==> src/rtl/led_activity_pkg.sv <==
// Shared constants and types for the board LED activity/link indicator block.
package led_activity_pkg;

   localparam logic LED_ON  = 1'b1;
   localparam logic LED_OFF = 1'b0;

   typedef enum logic [1:0] {
      ST_IDLE = 2'b00,
      ST_ON   = 2'b01,
      ST_GAP  = 2'b10
   } act_st_e;

   localparam int unsigned CLK_HZ       = 32'd60000000;
   localparam int unsigned DEF_ON_CYC   = CLK_HZ / 32'd20;
   localparam int unsigned DEF_OFF_CYC  = CLK_HZ / 32'd20;
   localparam int unsigned DEF_LINK_DEB = CLK_HZ / 32'd100;

   // Width able to hold max(a,b)-1, never below one bit.
   function automatic int unsigned cnt_width(input int unsigned a, input int unsigned b);
      int unsigned m;
      m = (a > b) ? a : b;
      return (m > 32'd1) ? unsigned'($clog2(m)) : 32'd1;
   endfunction

endpackage

==> src/rtl/led_act_stretch.sv <==
// Stretches single-cycle activity strobes into a visible blink with a
// minimum on-time and forced off-gap; strobes seen while busy are remembered.
module led_act_stretch
   import led_activity_pkg::*;
#(
   parameter int unsigned P_ON_CYC  = DEF_ON_CYC,
   parameter int unsigned P_OFF_CYC = DEF_OFF_CYC
) (
   input  logic i_clk,
   input  logic i_res_n,
   input  logic i_act,
   output logic o_led
);

   localparam int unsigned     CW       = cnt_width(P_ON_CYC, P_OFF_CYC);
   localparam logic [CW-1:0]   ON_LOAD  = CW'(P_ON_CYC - 32'd1);
   localparam logic [CW-1:0]   OFF_LOAD = CW'(P_OFF_CYC - 32'd1);
   localparam logic [CW-1:0]   CNT_ONE  = CW'(32'd1);
   localparam logic [CW-1:0]   CNT_ZERO = {CW{1'b0}};

   act_st_e        st_q, st_d;
   logic [CW-1:0]  cnt_q, cnt_d;
   logic           pend_q, pend_d;
   logic           led_q, led_d;

   // Next-state logic for the blink FSM, its timer and the pending flag.
   always_comb begin
      st_d   = st_q;
      cnt_d  = cnt_q;
      pend_d = pend_q;
      case (st_q)
         ST_IDLE: begin
            if (i_act) begin
               st_d  = ST_ON;
               cnt_d = ON_LOAD;
            end else begin
               st_d  = ST_IDLE;
            end
         end
         ST_ON: begin
            pend_d = pend_q | i_act;
            if (cnt_q == CNT_ZERO) begin
               st_d  = ST_GAP;
               cnt_d = OFF_LOAD;
            end else begin
               cnt_d = cnt_q - CNT_ONE;
            end
         end
         ST_GAP: begin
            if (cnt_q == CNT_ZERO) begin
               // A strobe on the very last gap cycle still earns a new blink.
               pend_d = 1'b0;
               if (pend_q | i_act) begin
                  st_d  = ST_ON;
                  cnt_d = ON_LOAD;
               end else begin
                  st_d  = ST_IDLE;
               end
            end else begin
               pend_d = pend_q | i_act;
               cnt_d  = cnt_q - CNT_ONE;
            end
         end
         default: begin
            st_d   = ST_IDLE;
            cnt_d  = CNT_ZERO;
            pend_d = 1'b0;
         end
      endcase
      led_d = (st_d == ST_ON) ? LED_ON : LED_OFF;
   end

   // State, timer, pending flag and LED output registers.
   always_ff @(posedge i_clk) begin
      if (!i_res_n) begin
         st_q   <= ST_IDLE;
         cnt_q  <= CNT_ZERO;
         pend_q <= 1'b0;
         led_q  <= LED_OFF;
      end else begin
         st_q   <= st_d;
         cnt_q  <= cnt_d;
         pend_q <= pend_d;
         led_q  <= led_d;
      end
   end

   assign o_led = led_q;

endmodule

==> src/rtl/led_activity.sv <==
// RX/TX LED request generator: stretched activity blink on bit 1 and a
// synchronised, debounced link/health indicator on bit 0 of each channel.
module led_activity
   import led_activity_pkg::*;
#(
   parameter int unsigned P_ON_CYC   = DEF_ON_CYC,
   parameter int unsigned P_OFF_CYC  = DEF_OFF_CYC,
   parameter int unsigned P_LINK_DEB = DEF_LINK_DEB
) (
   input  logic       i_clk,
   input  logic       i_res_n,
   input  logic       i_rx_act,
   input  logic       i_tx_act,
   input  logic       i_rx_los,
   input  logic       i_tx_fault,
   output logic [1:0] o_rx_led,
   output logic [1:0] o_tx_led
);

   localparam int unsigned   DW       = (P_LINK_DEB > 32'd1) ? unsigned'($clog2(P_LINK_DEB)) : 32'd1;
   localparam logic [DW-1:0] DEB_LAST = DW'(P_LINK_DEB - 32'd1);
   localparam logic [DW-1:0] DEB_ONE  = DW'(32'd1);
   localparam logic [DW-1:0] DEB_ZERO = {DW{1'b0}};

   // Index 0 is the RX channel (LOS), index 1 the TX channel (fault).
   logic [1:0]         sync1_q, sync2_q;
   logic [1:0]         lnk_q, lnk_d;
   logic [1:0][DW-1:0] deb_q, deb_d;
   logic               rx_act_led, tx_act_led;

   led_act_stretch #(
      .P_ON_CYC  (P_ON_CYC),
      .P_OFF_CYC (P_OFF_CYC)
   ) u_rx_act (
      .i_clk   (i_clk),
      .i_res_n (i_res_n),
      .i_act   (i_rx_act),
      .o_led   (rx_act_led)
   );

   led_act_stretch #(
      .P_ON_CYC  (P_ON_CYC),
      .P_OFF_CYC (P_OFF_CYC)
   ) u_tx_act (
      .i_clk   (i_clk),
      .i_res_n (i_res_n),
      .i_act   (i_tx_act),
      .o_led   (tx_act_led)
   );

   // Debounce: the LED only follows a status that has disagreed with it for
   // P_LINK_DEB consecutive cycles; LED polarity is the inverse of the pin.
   always_comb begin
      lnk_d = lnk_q;
      deb_d = deb_q;
      for (int ch = 0; ch < 2; ch++) begin
         if (~sync2_q[ch] != lnk_q[ch]) begin
            if (deb_q[ch] == DEB_LAST) begin
               lnk_d[ch] = ~lnk_q[ch];
               deb_d[ch] = DEB_ZERO;
            end else begin
               deb_d[ch] = deb_q[ch] + DEB_ONE;
            end
         end else begin
            deb_d[ch] = DEB_ZERO;
         end
      end
   end

   // Synchronisers reset to the "bad" level so link LEDs start dark.
   always_ff @(posedge i_clk) begin
      if (!i_res_n) begin
         sync1_q <= 2'b11;
         sync2_q <= 2'b11;
         lnk_q   <= {LED_OFF, LED_OFF};
         deb_q   <= {(2*DW){1'b0}};
      end else begin
         sync1_q <= {i_tx_fault, i_rx_los};
         sync2_q <= sync1_q;
         lnk_q   <= lnk_d;
         deb_q   <= deb_d;
      end
   end

   assign o_rx_led = {rx_act_led, lnk_q[0]};
   assign o_tx_led = {tx_act_led, lnk_q[1]};

endmodule
==> config.mk <==
export PLATFORM = asap7
export DESIGN_NAME = led_activity
export DESIGN_NICKNAME = d
export VERILOG_FILES = /design/src/rtl/led_activity_pkg.sv /design/src/rtl/led_act_stretch.sv /design/src/rtl/led_activity.sv
export SDC_FILE = /design/constraint.sdc
export NUM_CORES = 1
export LEC_CHECK = 0
export ABC_AREA = 1
export BUFFER_PORTS_ARGS = -buffer_cell BUFx4_ASAP7_75t_R
export CAP_MARGIN = 5
export CORE_UTILIZATION = 55
export CORNER = TC
export DETAILED_ROUTE_END_ITERATION = 10
export PLACE_DENSITY_LB_ADDON = 0.25
export SYNTH_ARGS = -nofsm -noshare
export SYNTH_HDL_FRONTEND = slang
export SYNTH_HIERARCHICAL = 1
export SYNTH_MINIMUM_KEEP_SIZE = 0
export SYNTH_SLANG_ARGS = --single-unit
==> constraint.sdc <==
# times in ps, capacitances in fF
create_clock -name i_clk -period 350 [get_ports i_clk]
set_clock_uncertainty 10 [all_clocks]
set_input_delay 87.5 -clock i_clk [delete_from_list [all_inputs] [get_ports i_clk]]
set_output_delay 87.5 -clock i_clk [all_outputs]
set_load 10 [all_outputs]
## Word-level counts from Yosys, hierarchy flattened

Cells that the tools add are included.

| word-level totals | value |
|---|---|
| register bits after elaboration | 98 |
| input bits | 6 |
| output and inout bits | 4 |

| operators by class | value |
|---|---|
| add/subtract/negate cells | 4 |
| equality and inequality tests | 14 |
| multiplexer cells | 26 |
| bitwise logic cells | 9 |
| reductions and logical operators | 10 |

Operators with widths:

| cell | number |
|---|---|
| two-way mux 22 bit | 8 |
| one-hot mux 22 bit (3 select lines) | 2 |
| logical NOT 22 bit | 2 |
| subtractor 22 x 1 -> 22 bit, second input constant | 2 |
| adder 20 x 1 -> 20 bit, second input constant | 2 |
| equality test 20 bit, second input constant | 2 |
| one-hot mux 2 bit (3 select lines) | 2 |
| equality test 2 x 1 -> 1 bit, second input constant | 4 |
| two-way mux 1 bit | 8 |
| two-way mux 2 bit | 4 |
| AND reduction 2 bit | 4 |
| inverter 1 bit | 7 |
| inequality test 3 bit, second input constant | 2 |
| one-hot mux 1 bit (3 select lines) | 2 |
| OR reduction 3 bit | 2 |
| equality test 2 bit, second input constant | 2 |
| logical NOT 2 bit | 2 |
| inequality test 2 bit, second input constant | 2 |
| inequality test 1 bit | 2 |
| OR 1 bit | 2 |

## Depth between registers and ports, before layout

| depth | value |
|---|---|
| depth in word-level cells | 6 |
| mapped depth | 9 |
| mapped depth without buffers | 8 |

## Cells and area by module

Netlist, hierarchy kept.

By module, submodules not included:

| module | times used | cells an instance | area an instance (um^2) |
|---|---|---|---|
| led_act_stretch | 2 | 239 | 27.964 |
| led_activity | 1 | 279 | 37.004 |

## Worst setup path after synthesis

Ideal clock, no wire load.

| path | value |
|---|---|
| kind | register -> register |
| start point | register u_rx_act.cnt_q[0] |
| end point | register u_rx_act.cnt_q[14] |
| setup time | 21.5 ps |
| arrival time | 271.3 ps |
| required time | 318.5 ps |
| setup slack | 47.2 ps |
| stages on the path, launching flop included | 9 |
| buffers on the path | 1 |
| period minus slack after synthesis | 302.8 ps |
| cell sequence | DFFHQNx1 -> NAND2x2 -> NOR2x2 -> NAND2x2 -> NOR3x2 -> AOI21x1 -> BUFx3 -> OAI21x1 -> AOI21x1 |

| on the way | value |
|---|---|
| cells in the longest elaborated chain, start to end | 3 |
| elaborated cells on any way between the ends | 7 |
| classes of those cells | 1 x add/sub; 1 x eq/ne; 3 x mux; 2 x reduce/logical |

RTL lines:

| element | line | source |
|---|---|---|
| from (decl) | led_act_stretch.sv:22 | `logic [CW-1:0] cnt_q, cnt_d;` |
| from (signal assigned) | led_act_stretch.sv:82 | `cnt_q <= cnt_d;` |
| subtractor 22 x 1 -> 22 bit / logical NOT 22 bit (equally long branches) | -- |  |
| two-way mux 22 bit, or another cell as far along | led_act_stretch.sv:50 | `if (cnt_q == CNT_ZERO) begin` |
| one-hot mux 22 bit (3 select lines) / AND reduction 2 bit (equally long branches) | -- |  |

Parallel ways exist; a longest one is shown, timed or not.
A chain may end at the register's enable or synchronous reset.

## Final worst setup path

| path | value |
|---|---|
| start point | register u_rx_act.cnt_q[11] |
| end point | register u_rx_act.cnt_q[8] |

| on the way | value |
|---|---|
| cells in the longest elaborated chain, start to end | 3 |
| elaborated cells on any way between the ends | 6 |
| classes of those cells | 1 x eq/ne; 3 x mux; 2 x reduce/logical |

RTL lines:

| element | line |
|---|---|
| logical NOT 22 bit * | led_act_stretch.sv:42, led_act_stretch.sv:50 |
| two-way mux 22 bit, or another cell as far along | led_act_stretch.sv:50 |
| one-hot mux 22 bit (3 select lines) / AND reduction 2 bit (equally long branches) | -- |

Mark *: on every way between the ends. The rest lies on a longest branch, timed or not.

==> qor.yml <==
final_cells: 869
relSlewSlack_pct: 66.3
ys_ff_latch: 96
status: "finished clean"
drv_slew: 0
end_kind: "register"
path_max_fanout: 12
leakagePower_nw: 77.5
power.total_mw: 0.744
grt_max_degree: 22
finalInstanceArea_sq_um: 97.5
vias: 5632
p_comb_share_pct: 26.2
ff2ff_setup_slack_ps: 17
syn_inst: 757
power_per_cell_area_nw_per_um2: 7630
grt_pass1_wl_um: 2400
rows: 47
routed_wl_um: 1380
ys_warn_count: 34
routed.top_layer: "M5"
antenna_left: 0
cts_setup_buffers: 0
hpwl_um: 1050
die_area_sq_um: 225
cap_violations: 0
critPathRequiredTime_ps: 401
viasPerCell: 6.48
max_stage_delay_ps: 70
ys_seq_area_share_pct: 30.1
start_util_pct: 56.5
syn_nets: 763
grt_pass1_vias: 5559
setup_tns_ps: 0
syn_area_sq_um: 92.9
grt_usage_pct: 7.89
hold_viol_final: 0
clkTransAtPathRegs_ps: 29
syn_area_per_cell_sq_um: 0.123
timing.hold.ws_ps: 31.5
critPathArrivalTime_ps: 384
clock_latency_ps: 66
first_iter_violations: 90
layout_common_cells: "NAND2x1 (130), NOR2x1 (112), DFFHQNx1 (96), INVx1 (82), AOI21x1 (81)"
wl_m3_um: 673
core-area_sq_um: 164
dp.cells: 853
fin_crit_sh_pct: 95.3
die_w_um: 15.0
drive_above_1_share_pct: 20.9
io_buffers: 9
firstDrtPassIters: 4
period_needed_ps: 333
m4_length_um: 74
rsz0062_at_grt: "false"
chipHeight_um: 15.0
gr-total-overflow: 0
gp_congestion: 0.556
cts_sinks: 96
start_kind: "register"
hold_class: "input pin to register"
switching_share_pct: 34.0
p_switching_mw: 0.253
areaGrowthSynthToFinish_pct: 4.89
max_slew.worst_pin.slew_ps: 108
power.internal_mw: 0.491
synth.distinct_cells: 30
setup_viol: 0
cts_buffer_depth: 2
placed_area_sq_um: 95.8
synthTopCellsByArea: "DFFHQNx1 (30%), NAND2x1 (12%), NOR2x1 (11%)"
root_buffer: "BUFx4"
crit_slowest_cell: "DFFHQNx1"
path_class: "register to register"
wire_per_inst_um: 1.59
antenna_cells: 0
drc: 0
cts_made_buffers: 9
yosysTopAreaCell: "DFFHQNx1"
synthDominantCellAreaShare_pct: 30.1
crit_chain: "NAND2x2 > NOR2x1 > NAND2x1 > NOR3x2 > AOI21x1 > INVx3 > NAND2x1 > AOI21x1"
final_common_cell: "NAND2x1"
cts_tree: "built"
pwr-share-seq_pct: 48.5
finalNetCount: 776
max_freq_mhz: 3000
p_clk_share_pct: 25.3
m2_length_um: 610
peakVddDrop_v: 0.00266
htreeDepth: 3
io_pins: 10
[registers in the layout, indices dropped and copies added, names as in the netlist]
register / cells
deb_q: 40
u_rx_act/st_q: 1
sync1_q: 2
sync2_q: 2
u_rx_act/cnt_q: 22
u_rx_act/pend_q: 1
u_tx_act/st_q: 1
u_rx_act/o_led: 1
lnk_q: 2
u_tx_act/o_led: 1
u_tx_act/cnt_q: 22
u_tx_act/pend_q: 1
[synth_stat cells]
master and count:
BUFx12f 2, INVx3 1, BUFx6f 2, OAI21x1 44
OR2x2 12, BUFx3 4, NOR3x1 11, AOI211x1 3
XNOR2x2 10, AOI21x1 81, OR3x1 5, NAND2x1 130
NOR2x2 7, AO21x1 18, NOR3x2 2, NOR2x1 112
AND4x1 3, INVx2 3, OA21x2 8, BUFx2 11
NAND2x2 10, DFFHQNx1 96, AND3x1 18, INVx1 82
XOR2x2 34, OA211x2 1, NAND3x1 10, BUFx4f 2
AND2x2 34, NAND3x2 1
[power by group through the flow]
stage | Sequential [mW] | Clock (mW) | Combinational [mW]
after floorplan | 0.373 | 0 | 0.176
after global placement | 0.375 | 0 | 0.194
after detailed placement | 0.375 | 0 | 0.195
after CTS | 0.361 | 0.191 | 0.196
after global routing | 0.362 | 0.200 | 0.205
final | 0.361 | 0.188 | 0.195
[kinds of logic (layout without fill, tap and decap cells)]
group / Yosys count / count (layout) / share of synthesized area (%)
and+or+nand+nor: 355 / 355 / 36.8
buffers and inverters: 107 / 125 / 6.50
AOI/OAI and AO/OA: 155 / 155 / 19.0
xor gates and xnor gates: 44 / 44 / 7.59
DFF: 96 / 96 / 30.1
[what timing repair did]
item                       CTS  global route
gates resized for setup      0             1
hold buffers                 0             0
setup endpoints to repair    0             9
hold endpoints to repair     0             0
[routing by layer]
layer  vias up  global-route usage, %
M3         164                   15.8
M2        3043                   19.0
M7           -                      0
M1        2403                      -
M4          22                   1.47
M5           0                   1.95
M6           0                      0
[critical path, delay by kind of cell (launching register included)]
kind	cells	cell delay [ps]
and+or+nand+nor	5	141
DFF	1	70
AOI/OAI and AO/OA	2	61
buffers and inverters	1	41
[layout make-up]
type                       instances  area (sq um)
clock buffer                      13          1.39
sequential                        96          28.0
inverter                          86          3.85
tap                               94          2.74
timing repair buffer              23          2.32
fill                             891          67.0
clock inverter                     3         0.292
multi-input combinational        554          58.9
[worst paths after layout]
path | start | to | cells after the start
min | i_rx_los | sync1_q[0] | 3
min reg2reg | sync1_q[1] | sync2_q[1] | 1
max | u_rx_act/cnt_q[11] | u_rx_act/cnt_q[8] | 8
max reg2reg | u_rx_act/cnt_q[11] | u_rx_act/cnt_q[8] | 8
[stage by stage]
stage | utilization (%) | setup slack (ps)
global placement | 58.2 | 21.5
global route | 59.3 | 4.00
CTS | 59.3 | 8.36
finish | 59.3 | 16.6
floorplan | - | 47.2
detailed placement | 58.2 | 14.4
Power figures use the tool's default switching activity.
